`src/rtl/rcn_uart_pkg.sv`:
```
// Shared RCN UART definitions: line-state encodings and frame geometry,
// common to the byte transmitter and the future byte receiver.
package rcn_uart_pkg;

  localparam int DATA_BITS = 8;
  localparam int IDX_W     = 3;

  typedef enum logic [1:0] {
    ST_IDLE  = 2'd0,
    ST_START = 2'd1,
    ST_DATA  = 2'd2,
    ST_STOP  = 2'd3
  } uart_state_e;

endpackage

```
`src/rtl/rcn_baud_tick.sv`:
```
// Loadable bit-period down-counter. tick marks the last cycle of a bit;
// the counter reloads from value on that cycle or on an explicit load.
module rcn_baud_tick #(
  parameter int DIV_W = 16
) (
  input  logic             clk,
  input  logic             rst,
  input  logic             run,
  input  logic             load,
  input  logic [DIV_W-1:0] value,
  output logic             tick
);

  logic [DIV_W-1:0] cnt;

  assign tick = run && (cnt == '0);

  // Count down within a bit, reload at each bit boundary, park at zero when idle.
  always_ff @(posedge clk) begin
    if (rst || (!run && !load)) cnt <= '0;
    else if (load || cnt == '0) cnt <= value;
    else                        cnt <= cnt - 1'b1;
  end

endmodule

```
`src/rtl/rcn_uart_tx_byte.sv`:
```
// UART byte transmitter (8N1/8N2, LSB first) fed straight from a
// show-ahead byte FIFO. Back-to-back frames pop on the final stop cycle.
module rcn_uart_tx_byte
  import rcn_uart_pkg::*;
#(
  parameter int DIV_W = 16
) (
  input  logic             clk,
  input  logic             rst,
  input  logic             en,
  input  logic [DIV_W-1:0] divisor,
  input  logic             stop2,
  input  logic [7:0]       din,
  input  logic             empty,
  output logic             pop,
  output logic             tx,
  output logic             busy,
  output logic             done
);

  uart_state_e            state_q, state_d;
  logic [DATA_BITS-1:0]   sh;
  logic [IDX_W-1:0]       idx;
  logic [DIV_W-1:0]       div_q;
  logic                   stop2_q;
  logic                   tick;
  logic                   frame_end;

  // A fresh frame takes the live divisor; all later bits use the latched copy.
  rcn_baud_tick #(.DIV_W(DIV_W)) u_tick (
    .clk   (clk),
    .rst   (rst),
    .run   (busy),
    .load  (pop),
    .value (pop ? divisor : div_q),
    .tick  (tick)
  );

  // Last cycle of the final stop bit (idx counts stop bits already sent).
  assign frame_end = (state_q == ST_STOP) && tick && (!stop2_q || idx == IDX_W'(1));

  // State register.
  always_ff @(posedge clk) begin
    if (rst) state_q <= ST_IDLE;
    else     state_q <= state_d;
  end

  // Next-state logic.
  always_comb begin
    state_d = state_q;
    case (state_q)
      ST_IDLE:  if (pop) state_d = ST_START;
      ST_START: if (tick) state_d = ST_DATA;
      ST_DATA:  if (tick && idx == IDX_W'(DATA_BITS - 1)) state_d = ST_STOP;
      ST_STOP:  if (frame_end) state_d = pop ? ST_START : ST_IDLE;
      default:  state_d = ST_IDLE;
    endcase
  end

  // Outputs: pop only at the two frame-start points, never in reset.
  always_comb begin
    busy = (state_q != ST_IDLE);
    done = frame_end;
    pop  = !rst && en && !empty && ((state_q == ST_IDLE) || frame_end);
  end

  // Datapath: registered tx, shift register, bit index and frame settings.
  always_ff @(posedge clk) begin
    if (rst) begin
      tx      <= 1'b1;
      sh      <= '0;
      idx     <= '0;
      div_q   <= '0;
      stop2_q <= 1'b0;
    end else if (pop) begin
      tx      <= 1'b0;
      sh      <= din;
      idx     <= '0;
      div_q   <= divisor;
      stop2_q <= stop2;
    end else if (tick) begin
      case (state_q)
        ST_START: begin
          tx <= sh[0];
          sh <= sh >> 1;
        end
        ST_DATA: begin
          idx <= idx + 1'b1;
          if (idx == IDX_W'(DATA_BITS - 1)) tx <= 1'b1;
          else begin
            tx <= sh[0];
            sh <= sh >> 1;
          end
        end
        ST_STOP: begin
          idx <= idx + 1'b1;
          tx  <= 1'b1;
        end
        default: tx <= 1'b1;
      endcase
    end
  end

endmodule
```
`config.mk`:
```
export PLATFORM = ihp-sg13g2
export DESIGN_NAME = rcn_uart_tx_byte
export DESIGN_NICKNAME = d
export VERILOG_FILES = /design/src/rtl/rcn_uart_pkg.sv /design/src/rtl/rcn_baud_tick.sv /design/src/rtl/rcn_uart_tx_byte.sv
export SDC_FILE = /design/constraint.sdc
export NUM_CORES = 1
export LEC_CHECK = 0
export ABC_AREA = 1
export BUFFER_PORTS_ARGS = -buffer_cell sg13g2_buf_2
export CAP_MARGIN = 30
export CORE_MARGIN = 25
export CORE_UTILIZATION = 62
export CTS_CLUSTER_DIAMETER = 80
export CTS_CLUSTER_SIZE = 6
export DETAILED_ROUTE_END_ITERATION = 16
export GPL_ROUTABILITY_DRIVEN = 0
export PLACE_DENSITY_LB_ADDON = 0.15
export SLEW_MARGIN = 10
export SYNTH_ARGS = -nofsm -noshare
export SYNTH_HDL_FRONTEND = slang
export SYNTH_SLANG_ARGS = --single-unit
```
`constraint.sdc`:
```
create_clock -name clk -period 6.3 [get_ports clk]
set_input_delay 0.63 -clock clk [delete_from_list [all_inputs] [get_ports clk]]
set_output_delay 0.63 -clock clk [all_outputs]
set_load 0.01 [all_outputs]
```
; Word-level counts from Yosys, hierarchy flattened
; Cells that the tools add are included.
[word_totals]
ff_bits = 47
latch_bits = 0
mem_bits_rw = 0
rom_bits = 0
in_bits = 29
out_inout_bits = 4
wordCells = 62
memories = 0
[op_classes]
add_sub_neg = 2
multipliers = 0
div = 0
order_cmp = 0
eq_ne = 10
shift = 0
mux = 16
bitwise_logic = 0
reduce_logical = 27
[op_table]
columns = operator, n
row1 = 2-to-1 mux 16 bit, 2
row2 = 2-to-1 mux 8 bit, 3
row3 = logical NOT 16 bit, 1
row4 = case mux 8 bit (2 select lines), 1
row5 = "subtractor 16 x 1 -> 16 bit, second input constant", 1
row6 = logical AND 1 bit, 8
row7 = 2-to-1 mux 2 bit, 4
row8 = "!= test 2 bit, second input constant", 4
row9 = case mux 2 bit (4 select lines), 1
row10 = logical NOT 1 bit, 5
row11 = "equality test 2 bit, second input constant", 2
row12 = logical OR 1 bit, 4
row13 = 2-to-1 mux 1 bit, 4
row14 = AND reduction 4 bit, 1
row15 = nonzero test 2 bit, 2
row16 = OR reduction 2 bit, 2
row17 = "adder 3 x 1 -> 3 bit, second input constant", 1
row18 = "equality test 3 x 1 -> 1 bit, second input constant", 1
row19 = "equality test 3 bit, second input constant", 1
row20 = "!= test 3 bit, second input constant", 1
row21 = AND reduction 3 bit, 1
row22 = nonzero test 3 bit, 1
row23 = "equality test 2 x 1 -> 1 bit, second input constant", 1
row24 = logical NOT 2 bit, 1
row25 = 2 further kinds, 2

; Logic depth before layout (Yosys ltp)
; Gate-level depths: netlist of run 1.
[logic_depth]
depth_word = 9
depth_mapped = 16
mapped_depth_nobuf = 15

; Hierarchy
; From an unflattened synthesis of run 1, not the netlist that was laid out.
[hier_totals]
hier_cells = 343
area_unflattened_um2 = 5212.8
[by_module_without_submodules]
columns = module, n_inst, cells_per_inst, area_each_um2, seq_area_each_um2
row1 = rcn_uart_tx_byte, 1, 208, 3291.3, 1518.7
row2 = rcn_baud_tick, 1, 135, 1921.4, 783.8

; Least setup slack after synthesis of run 1
; Ideal clock, no wire load.
[synth_path]
path_kind = register -> output
start = register u_tick.cnt[0]
end = output pop
arrival_time_ps = 1720
required_time_ps = 5670
slack_ps = 3950
path_stages_with_launch = 13
n_path_buf = 1
cell_sequence = dfrbpq_1 nor2_2 nand4_1 nor3_2 nand3_1 nor3_2 nand3_1 nor3_2 nand3_1 nand2_1 nand2_2 inv_2 buf_2
[synth_between]
elab_chain_len = 6
[synth_lines]
columns = item, line_no
row1 = start: declaration, rcn_baud_tick.sv:14  ; logic [DIV_W-1:0] cnt;
row2 = start signal: assignment, rcn_baud_tick.sv:21  ; else if (load || cnt == '0) cnt <= value;
row3 = start signal: assignment, rcn_baud_tick.sv:22  ; else cnt <= cnt - 1'b1;
row4 = logical NOT 16 bit, rcn_baud_tick.sv:16  ; assign tick = run && (cnt == '0);
row5 = logical AND 1 bit, rcn_baud_tick.sv:16
row6 = logical AND 1 bit (2 in series), rcn_uart_tx_byte.sv:40  ; assign frame_end = (state_q == ST_STOP) && tick && (!stop2_q || idx == IDX_W'(1));
row7 = logical OR 1 bit, rcn_uart_tx_byte.sv:64  ; pop = !rst && en && !empty && ((state_q == ST_IDLE) || frame_end);
row8 = logical AND 1 bit, rcn_uart_tx_byte.sv:64
row9 = end: declaration, rcn_uart_tx_byte.sv:15  ; output logic pop,
; No other way between the ends.

; Worst setup path in the final report of run 1
; Ends and elaborated chain as after synthesis.

==> results of run 1 <==
-- routing by layer --
metal / share of wire / up-vias
Metal5: 0 / -
Metal4: 0.028 / 0
Metal3: 0.39 / 41
Metal2: 0.58 / 811
Metal1: - / 1098
-- layout by cell type (no fill, tap or decap), drive strengths merged --
| cell | n |
|---|---|
| dfrbpq | 47 |
| a21oi | 30 |
| xnor2 | 9 |
| tiehi | 47 |
| inv | 33 |
| nor2b | 10 |
| nand2 | 41 |
| o21ai | 37 |
| nand2b | 20 |
| nor3 | 6 |
| and2 | 1 |
| buf | 57 |
| nand4 | 2 |
| nand3 | 9 |
| nor2 | 30 |
| nand3b | 1 |
-- cell usage after synthesis, drive strengths merged --
library cell / count
nand3: 9
and2: 1
dfrbpq: 47
a21oi: 30
o21ai: 37
xnor2: 9
nand3b: 1
nand2b: 20
nand2: 41
nor3: 6
buf: 13
nor2b: 10
inv: 32
tiehi: 1
nand4: 2
nor2: 30
-- cell families after synthesis --
group,share of synthesized area
AOI/OAI and AO/OA,0.1397
xor gates and xnor gates,0.03003
buffers and inverters,0.06881
DFF,0.5292
other,0.001668
and+or+nand+nor,0.2306
-- power groups by stage --
| stage | Combinational [mW] | Clock [mW] | Sequential [mW] |
|---|---|---|---|
| floorplan | 0.191 | 0 | 0.493 |
| global placement | 0.232 | 0 | 0.495 |
| detailed placement | 0.243 | 0 | 0.497 |
| CTS | 0.245 | 0.115 | 0.491 |
| global route | 0.278 | 0.127 | 0.494 |
| finish | 0.248 | 0.112 | 0.491 |
-- final cells by class --
type	instances	area [sq um]	area share
clock buffers	9	130.6	0.02560
clock inverters	1	5.443	0.001066
inverters	32	176.0	0.03448
multi-input cells	196	1742	0.3413
flip-flops and latches	47	2302	0.4511
tie cells	47	341.1	0.06683
repair buffers	48	406.4	0.07963
-- metrics by stage --
step	hold slack (ns)	power [mW]	util	setup slack (ns)
final	0.3157	0.8509	0.7743	3.205
after detailed placement	0.2991	0.7395	0.7536	3.468
after global routing	0.3328	0.8991	0.7743	2.902
after floorplan	0.2770	0.6831	-	3.950
after global placement	0.2893	0.7262	0.7536	3.678
after CTS	0.3175	0.8514	0.7743	3.204
-- how the worst max path moves through the flow --
stage | depth (start not counted) | slack [ns] | to | from
after global placement | 13 | 3.68 | pop | u_tick.cnt[0]
final | 13 | 3.20 | pop | u_tick.cnt[0]
after CTS | 13 | 3.20 | pop | u_tick.cnt[0]
after global routing | 13 | 2.90 | pop | u_tick.cnt[0]
after floorplan | 12 | 3.95 | pop | u_tick.cnt[0]
after detailed placement | 13 | 3.47 | pop | u_tick.cnt[0]
-- sequential cells by signal, summed over array words and instances (netlist names) --
register    flops
div_q          16
u_tick.cnt     16
sh              8
idx             3
state_q         2
stop2_q         1
tx              1
-- worst register-to-register path, delay by kind of cell (launching register included) --
family | cells | stage delay (ns)
buffers and inverters | 4 | 0.56
AO/OA/AOI/OAI | 1 | 0.08
AND/OR/NAND/NOR | 13 | 1.87
flip-flops | 1 | 0.21
==> key figures, run 1 <==
Global route
  – Vias in the first global route: 1956
  – Wire length of the first global-routing pass: 11.71 mm
  – Global route total overflow: 0
  – Metal4 usage in global routing: 0.0002588
  – Metal2 layer usage reported by global route: 0.1612
  – Metal3 routing resource usage after global routing: 0.08312
  – Total global routing track utilization: 0.05884
  – Routing layer with the top usage in global route: Metal2
  – Maximum number of pins on one net before global-route repair: 9
  – Number of antenna violations at the first check in global routing: 0

Clocking
  – Clock-pin slew of the registers on the worst-case setup and hold paths: 0.04 ns
  – Number of sinks on the clock net: 47
  – Clk Latency, worst-skew pair: 0.23 ns
  – Clock tree root buffer cell: sg13g2_buf_4
  – Post-cts repair resize count: 0
  – H-Tree Level Count: 3
  – CTS tree: built
  – Hold-fix buffer count after cts: 0
  – Setup fix buffers added after clock tree synthesis: 0
  – CTS Buf Count: 9
  – Number of buffers between clock root and the deepest sink: 2

Routing
  – Iteration-0 DRC count of the detailed router: 145
  – Total wire length after detailed routing: 7.384 mm
  – Remaining antenna violation count: 0
  – Metal2 wire length: 4.280 mm
  – Detail-routed net length per standard cell: 19.43 um
  – Detailed-route vias per instance: 5.132
  – Metal4 layer wire length in the routed design: 205 um
  – Metal3 wire len: 2.897 mm
  – Number of remaining DRC errors: 0
  – TritonRoute pass-1 iters: 4
  – Number of vias after detailed routing: 1950

Critical path
  – Critical-path cell with the highest stage delay: sg13g2_nand3_1
  – Worst reg2reg endpoint: sh[4]
  – Data required time at the worst endpoint: 5.67 ns
  – Critical Path Sink Type: output pin
  – Category of the worst setup path launch point: flip-flop
  – Cell class contributing the biggest share of worst-path delay: simple AND/OR/NAND/NOR gates
  – Start of the worst register-to-register path: u_tick.cnt[0]
  – Largest fanout of any net on the critical path: 8
  – Max stage delay on crit path: 0.25 ns
  – Worst path arrival time: 2.47 ns
  – Critical path, cell by cell: nor2_2 -> nand4_1 -> nor3_2 -> nand3_1 -> nor3_2 -> nand3_1 -> nor3_2 -> nand3_1 -> nand2_1 -> nand2_2 -> buf_1 -> inv_2 -> buf_2
  – Setup Crit Path Kind: flip-flop to output pin
  – Minimum setup slack among reg-to-reg paths: 3.47 ns
  – CP Buf/Inv Count: 3
  – Number of cells traversed by the worst register-to-register path: 18

Run status
  – Result of the run: complete, no violations

Die
  – Number of placement rows: 21
  – Die ar.: 0.01789 sq mm
  – Placeable Area: 0.006592 sq mm
  – Vertical die dimension: 133.8 um
  – Width of the chip: 133.8 um
  – Count of inserted tapcells: 0
  – Initial Utilization: 0.6601
  – IO Pins: 33

Timing
  – Worst Max-Slew Pin Slew: 0.3412 ns
  – Ratio of final minimum period to clock period: 0.4913
  – Normalized max-slew margin: 0.8639
  – Final hold violation count: 0
  – Final setup fails: 0
  – Max-slew violation count: 0
  – Setup clock skew after layout: 0.005655 ns
  – F_max: 323.1 MHz
  – Final period demand of the worst path: 3.095 ns
  – Post-route setup TNS: 0 ns
  – Max-fanout violation count: 0
  – Setup repair after global routing missed its margin: no

Synthesis
  – Synth top area share: 0.5292
  – Post-synthesis instance area: 0.004351 sq mm
  – Cells after synthesis: 289
  – #FFs+latches synth: 47
  – Number of unique standard cell types used by synthesis: 23
  – Average cell area after synthesis: 15.06 sq um
  – Area contributors post-synth: sg13g2_dfrbpq_1 (53%), sg13g2_o21ai_1 (7.7%), sg13g2_nand2_1 (6.5%), sg13g2_a21oi_1 (6.3%), sg13g2_nor2_1 (4.8%)
  – Yosys top cell by area: sg13g2_dfrbpq_1
  – Yosys warning count: 1
  – Sequential cell area fraction in the yosys report: 0.5292

Power
  – Clock share of power: 0.132
  – Cell Pwr Density: 166.7 mW/mm^2
  – Switching Fraction: 0.2711
  – Leakage power figure: 117.8 nW
  – Cell-internal power: 620.1 uW
  – Sw power: 230.7 uW
  – Part of the total power dissipated in combinational logic: 0.291
  – Worst vdd rail ir drop: 0.001471 V
  – Relative contribution of sequential cells to total power: 0.577

Min path
  – Endpoint with the worst hold slack: sh[7]
  – Hold Crit Start: sh[7]
  – Min-Delay Path Depth: 2
  – Path type of the worst min-delay path: flip-flop to flip-flop

Cells and area
  – Layout Area Growth over Synthesis: 17.31%
  – Non-filler instance count after layout: 380
  – Fill cells: 297
  – Number of antenna repair diodes: 0
  – Final instance area: 0.005104 sq mm
  – Share of final-layout standard cells stronger than drive strength 1: 0.1289
  – Total number of nets in the final design: 410

Placement
  – Detailed Place HPWL: 5.885 mm
  – Number of port buffers: 32
  – Post-Place Cells: 370
  – Post-place instance area: 0.004968 sq mm

Flow run
  – Maximum capacitance violations: 0
Note: power is estimated with default switching activity, not from simulation.
==> run 2: changes to the inputs <==
--- a/config.mk
+++ b/config.mk
@@ -5,11 +5,12 @@
 export SDC_FILE = /design/constraint.sdc
 export NUM_CORES = 1
 export LEC_CHECK = 0
-export ABC_AREA = 1
+export ABC_AREA = 0
 export BUFFER_PORTS_ARGS = -buffer_cell sg13g2_buf_2
 export CAP_MARGIN = 30
+export CORE_ASPECT_RATIO = 0.5
 export CORE_MARGIN = 25
-export CORE_UTILIZATION = 62
+export CORE_UTILIZATION = 53
 export CTS_CLUSTER_DIAMETER = 80
 export CTS_CLUSTER_SIZE = 6
 export DETAILED_ROUTE_END_ITERATION = 16
==> constraint.sdc (replaced) <==
create_clock -name clk -period 2.8 [get_ports clk]
set_input_delay 0.28 -clock clk [delete_from_list [all_inputs] [get_ports clk]]
set_output_delay 0.28 -clock clk [all_outputs]
set_load 0.01 [all_outputs]
==> key figures, run 2 <==
Cells and area
  – Total number of nets in the final design: 425
  – Most frequent cells in the layout: sg13g2_dfrbpq_1 (47), sg13g2_tiehi (47), sg13g2_nand2_1 (45), sg13g2_a21oi_1 (43), sg13g2_buf_2 (32)
  – Layout Area Growth over Synthesis: 15.00%
  – Biggest regs: div_q (16), u_tick.cnt (16), sh (8)
  – Storage cell area: 0.002302 sq mm
  – Fill cells: 478
  – Number of antenna repair diodes: 0
  – Final instance area: 0.005496 sq mm
  – Multi-input combinational cell area: 0.002165 sq mm
  – Share of final-layout standard cells stronger than drive strength 1: 0.1139

Synthesis
  – Synth top area share: 0.4818
  – Cells after synthesis: 303
  – Area contributors post-synth: sg13g2_dfrbpq_1 (48%), sg13g2_a21oi_1 (8.2%), sg13g2_nand2_1 (6.8%), sg13g2_a221oi_1 (4.9%), sg13g2_nor3_1 (3.6%)
  – Yosys warning count: 1
  – Average cell area after synthesis: 15.77 sq um
  – Sequential cell area fraction in the yosys report: 0.4818
  – Post-synthesis instance area: 0.004779 sq mm
  – Synth top cells by count: sg13g2_dfrbpq_1 (47), sg13g2_nand2_1 (45), sg13g2_a21oi_1 (43)
  – Flip-flop cell with the highest count after synthesis: sg13g2_dfrbpq_1
  – Number of unique standard cell types used by synthesis: 28
  – Cell with the most instances after synthesis: sg13g2_dfrbpq_1
  – #FFs+latches synth: 47
  – Yosys top cell by area: sg13g2_dfrbpq_1

Critical path
  – Origin of the worst setup path: u_tick.cnt[0]
  – Worst reg2reg endpoint: u_tick.cnt[6]
  – Critical path endpoint: pop
  – Max stage delay on crit path: 0.38 ns
  – Critical-path cell with the highest stage delay: sg13g2_nor4_2
  – Setup Crit Path Kind: flip-flop to output pin
  – Worst path arrival time: 2.20 ns
  – Critical Path Sink Type: output pin
  – Number of cells traversed by the worst register-to-register path: 9
  – Start of the worst register-to-register path: u_tick.cnt[0]
  – Critical path, cell by cell: nor4_2 -> nand3_1 -> nor4_2 -> o21ai_1 -> inv_2 -> buf_1 -> buf_1 -> buf_2
  – Cell class contributing the biggest share of worst-path delay: simple AND/OR/NAND/NOR gates
  – Critical path depth: 8
  – Minimum setup slack among reg-to-reg paths: 0.55 ns
  – Data required time at the worst endpoint: 2.52 ns
  – Largest fanout of any net on the critical path: 8
  – Category of the worst setup path launch point: flip-flop
  – CP Buf/Inv Count: 4

Global route
  – Global route total overflow: 0
  – Wire length of the first global-routing pass: 14.36 mm
  – Number of antenna violations at the first check in global routing: 0
  – Maximum number of pins on one net before global-route repair: 9
  – Vias in the first global route: 2382
  – Total global routing track utilization: 0.05743

Routing
  – Remaining antenna violation count: 0
  – Detail-routed net length per standard cell: 22.41 um
  – Total wire length after detailed routing: 8.850 mm
  – Detailed-route vias per instance: 6.033
  – Number of remaining DRC errors: 0
  – Number of vias after detailed routing: 2383
  – Iteration-0 DRC count of the detailed router: 264
  – TritonRoute pass-1 iters: 4

Min path
  – Hold Crit Start: divisor[10]
  – Path type of the worst min-delay path: primary input to flip-flop

Die
  – Die ar.: 0.02159 sq mm
  – Initial Utilization: 0.5573
  – Count of inserted tapcells: 0
  – Placeable Area: 0.008575 sq mm
  – Number of placement rows: 17
  – Vertical die dimension: 117.1 um
  – Width of the chip: 184.3 um
  – IO Pins: 33

Timing
  – Setup clock skew after layout: 0.003841 ns
  – Setup repair after global routing missed its margin: no
  – Normalized max-slew margin: 0.8553
  – Post-route setup TNS: 0 ns
  – Final hold violation count: 0
  – Final setup fails: 0
  – F_max: 402.8 MHz
  – Worst Max-Slew Pin Slew: 0.3629 ns
  – Ratio of final minimum period to clock period: 0.8867
  – Final period demand of the worst path: 2.483 ns
  – Setup slack of the critical path after layout: 0.3172 ns
  – Max-fanout violation count: 0
  – Max-slew violation count: 0

Run status
  – Result of the run: complete, no violations

Clocking
  – Clock tree root buffer cell: sg13g2_buf_4
  – CTS Buf Count: 9
  – Post-cts repair resize count: 0
  – H-Tree Level Count: 3
  – Hold-fix buffer count after cts: 0
  – Number of sinks on the clock net: 47
  – Setup fix buffers added after clock tree synthesis: 0
  – Clock-pin slew of the registers on the worst-case setup and hold paths: 0.05 ns
  – Clk Latency, worst-skew pair: 0.24 ns
  – CTS tree: built
  – Number of buffers between clock root and the deepest sink: 2

Placement
  – Number of port buffers: 32
  – Worst slack at placement: 0.5992 ns
  – Detailed Place HPWL: 6.908 mm
  – Post-place instance area: 0.005360 sq mm

Flow run
  – Maximum capacitance violations: 0
==> run 2: area by class of cell <==
| class | count | area share |
|---|---|---|
| Clock buffer | 9 | 0.02377 |
| Clock inverter | 1 | 0.0009904 |
| Inverter | 13 | 0.01321 |
| Multi-Input combinational cell | 220 | 0.3939 |
| Sequential cell | 47 | 0.4189 |
| Tie cell | 47 | 0.06207 |
| Timing Repair Buffer | 58 | 0.08716 |
==> run 2: routing by layer <==
metal / vias up / wire (um) / GRT usage
Metal1: 1248 / - / -
Metal2: 1077 / 4333 / 0.1330
Metal3: 58 / 4224 / 0.09690
Metal4: 0 / 293 / 0.003931
Metal5: - / 0 / 0
==> run 2: how the worst min path moves through the flow <==
| stage | endpoint | slack, ns | depth (start not counted) |
|---|---|---|---|
| floorplan | tx | 0.27 | 2 |
| global placement | tx | 0.29 | 2 |
| detailed placement | tx | 0.29 | 2 |
| CTS | div_q[3] | 0.22 | 3 |
| global route | div_q[1] | 0.20 | 3 |
| finish | div_q[10] | 0.22 | 3 |
==> run 2: stage by stage <==
stage | util | cells | hold WS [ns]
after global placement | 0.6251 | 385 | 0.2861
after CTS | 0.6409 | 395 | 0.2185
after floorplan | - | 349 | 0.2714
after detailed placement | 0.6251 | 385 | 0.2877
final | 0.6409 | 395 | 0.2236
after global routing | 0.6409 | 395 | 0.2041
==> run 2: logic make-up (layout without fill, tap and decap cells) <==
logic type | after synthesis | in the layout | synth area share
AOI/OAI and AO/OA | 80 | 80 | 0.1735
xor gates and xnor gates | 12 | 12 | 0.03645
buffers and inverters | 35 | 81 | 0.06378
DFF | 47 | 47 | 0.4818
muxes | 1 | 1 | 0.003797
other | 1 | 47 | 0.001519
and+or+nand+nor | 127 | 127 | 0.2392
==> run 2: worst register-to-register path, stage by stage, from the launching register on <==
cell and delay (ns):
sg13g2_dfrbpq_1 0.23, sg13g2_nor4_2 0.24, sg13g2_nand3_1 0.26, sg13g2_nor4_2 0.38
sg13g2_o21ai_1 0.25, sg13g2_inv_2 0.11, sg13g2_buf_1 0.18, sg13g2_buf_1 0.19
sg13g2_a21oi_1 0.12, sg13g2_a221oi_1 0.16
Power of run 2 is left out: the tool's default activity adds up to more than one toggle a clock period on the data nets, which glitch-free logic cannot reach.
==> run 3: changes to the inputs <==
--- a/config.mk
+++ b/config.mk
@@ -15,7 +15,9 @@
 export CTS_CLUSTER_SIZE = 6
 export DETAILED_ROUTE_END_ITERATION = 16
 export GPL_ROUTABILITY_DRIVEN = 0
+export GPL_TIMING_DRIVEN = 0
 export PLACE_DENSITY_LB_ADDON = 0.15
+export SKIP_LAST_GASP = 1
 export SLEW_MARGIN = 10
 export SYNTH_ARGS = -nofsm -noshare
 export SYNTH_HDL_FRONTEND = slang
==> key figures, run 3 (synthesis results as in run 2) <==
Timing
  – Final period demand of the worst path: 2.498 ns
  – Post-route setup TNS: 0 ns
  – Setup clock skew after layout: 0.002665 ns
  – Ratio of final minimum period to clock period: 0.8922
  – Normalized max-slew margin: 0.8689
  – Final hold violation count: 0
  – Final setup fails: 0
  – Max-slew violation count: 0
  – Worst Max-Slew Pin Slew: 0.3286 ns
  – Setup repair after global routing missed its margin: no
  – Max-fanout violation count: 0
  – F_max: 400.3 MHz

Run status
  – Result of the run: complete, no violations

Clocking
  – CTS Buf Count: 9
  – Number of sinks on the clock net: 47
  – Clk Latency, worst-skew pair: 0.23 ns
  – Number of buffers between clock root and the deepest sink: 2
  – CTS tree: built
  – Clock-pin slew of the registers on the worst-case setup and hold paths: 0.05 ns
  – Hold-fix buffer count after cts: 0
  – H-Tree Level Count: 3
  – Clock tree root buffer cell: sg13g2_buf_4

Die
  – Width of the chip: 184.3 um
  – Number of placement rows: 17
  – Initial Utilization: 0.5573
  – Vertical die dimension: 117.1 um
  – IO Pins: 33
  – Count of inserted tapcells: 0
  – Die ar.: 0.02159 sq mm
  – Placeable Area: 0.008575 sq mm

Global route
  – Maximum number of pins on one net before global-route repair: 9
  – Total global routing track utilization: 0.06489
  – Vias in the first global route: 2510
  – Global route total overflow: 0
  – Number of antenna violations at the first check in global routing: 0
  – Wire length of the first global-routing pass: 16.11 mm

Cells and area
  – Multi-input combinational cell area: 0.002175 sq mm
  – Most frequent cells in the layout: sg13g2_dfrbpq_1 (47), sg13g2_tiehi (47), sg13g2_nand2_1 (45), sg13g2_a21oi_1 (43), sg13g2_buf_1 (39)
  – Share of final-layout standard cells stronger than drive strength 1: 0.1235
  – Number of antenna repair diodes: 0
  – Utilization after layout: 0.6659
  – Layout Area Growth over Synthesis: 19.48%
  – Total number of nets in the final design: 443
  – Biggest regs: div_q (16), u_tick.cnt (16), sh (8)
  – Storage cell area: 0.002302 sq mm
  – Fill cells: 432

Routing
  – Metal4 layer wire length in the routed design: 440 um
  – Remaining antenna violation count: 0
  – Number of vias after detailed routing: 2493
  – Metal2 wire length: 4.976 mm
  – Total wire length after detailed routing: 10.08 mm
  – Detail-routed net length per standard cell: 24.41 um
  – Number of remaining DRC errors: 0
  – TritonRoute pass-1 iters: 4
  – Metal3 wire len: 4.644 mm
  – Detailed-route vias per instance: 6.036
  – Iteration-0 DRC count of the detailed router: 259

Placement
  – Detailed Place HPWL: 7.990 mm
  – Number of port buffers: 31

Critical path
  – Origin of the worst setup path: u_tick.cnt[0]
  – Critical path endpoint: pop
  – Largest fanout of any net on the critical path: 8
  – Minimum setup slack among reg-to-reg paths: 0.60 ns
  – Critical Path Sink Type: output pin
  – Setup Crit Path Kind: flip-flop to output pin
  – Start of the worst register-to-register path: u_tick.cnt[0]
  – Category of the worst setup path launch point: flip-flop
  – Worst path arrival time: 2.22 ns
  – Data required time at the worst endpoint: 2.52 ns
  – Number of cells traversed by the worst register-to-register path: 14
  – Worst reg2reg endpoint: div_q[11]

Flow run
  – Maximum capacitance violations: 0

Min path
  – Path type of the worst min-delay path: primary input to flip-flop
## run 3: repair_timing
action	4_1_cts	5_1_grt
pin swaps	1	1
setup buffers	2	1
gates resized for setup	0	1
setup endpoints to repair	1	1
cloned	0	0
## run 3: final cells by class
cell class,count,area share
sequential,47,0.4032
multi-input combinational,220,0.3810
timing repair buffer,54,0.07881
tie,47,0.05974
buffer,22,0.04067
clock buffer,9,0.02288
inverter,13,0.01271
clock inverter,1,0.0009533
## run 3: routing by layer
metal / share of wire / GRT usage
Metal4: 0.044 / 0
Metal5: 0.0020 / 0
Metal2: 0.49 / 0.1562
Metal3: 0.46 / 0.1084
## run 3: per-stage QoR
step / hold WS, ns / area [sq um] / instances / worst slack (ns)
after global placement: 0.2853 / 5394 / 380 / 0.8805
after detailed placement: 0.2917 / 5539 / 400 / 0.2418
after floorplan: 0.2714 / 5113 / 349 / 1.290
final: 0.2318 / 5710 / 413 / 0.3019
after CTS: 0.2131 / 5692 / 412 / 0.08010
after global routing: 0.2085 / 5710 / 413 / 0.1336
## run 3: worst min-delay path by stage
| stage | startpoint | endpoint | slack, ns | cells after the start |
|---|---|---|---|---|
| after floorplan | sh[0] | tx | 0.27 | 2 |
| after global placement | sh[0] | tx | 0.29 | 2 |
| after detailed placement | div_q[1] | div_q[1] | 0.29 | 2 |
| after CTS | divisor[5] | div_q[5] | 0.21 | 3 |
| after global routing | divisor[0] | div_q[0] | 0.21 | 3 |
| final | divisor[12] | div_q[12] | 0.23 | 3 |
## run 3: worst max-delay path, stage by stage, from the launching register on
cell,delay (ns)
sg13g2_dfrbpq_1,0.23
sg13g2_nor4_2,0.23
sg13g2_nand3_1,0.13
sg13g2_buf_2,0.11
sg13g2_nor4_2,0.11
sg13g2_o21ai_1,0.10
sg13g2_buf_4,0.11
sg13g2_buf_1,0.15
sg13g2_inv_2,0.08
sg13g2_buf_8,0.08
sg13g2_buf_1,0.19
sg13g2_buf_8,0.13
sg13g2_buf_1,0.19
sg13g2_buf_2,0.14
Power of run 3 is left out for the same reason.
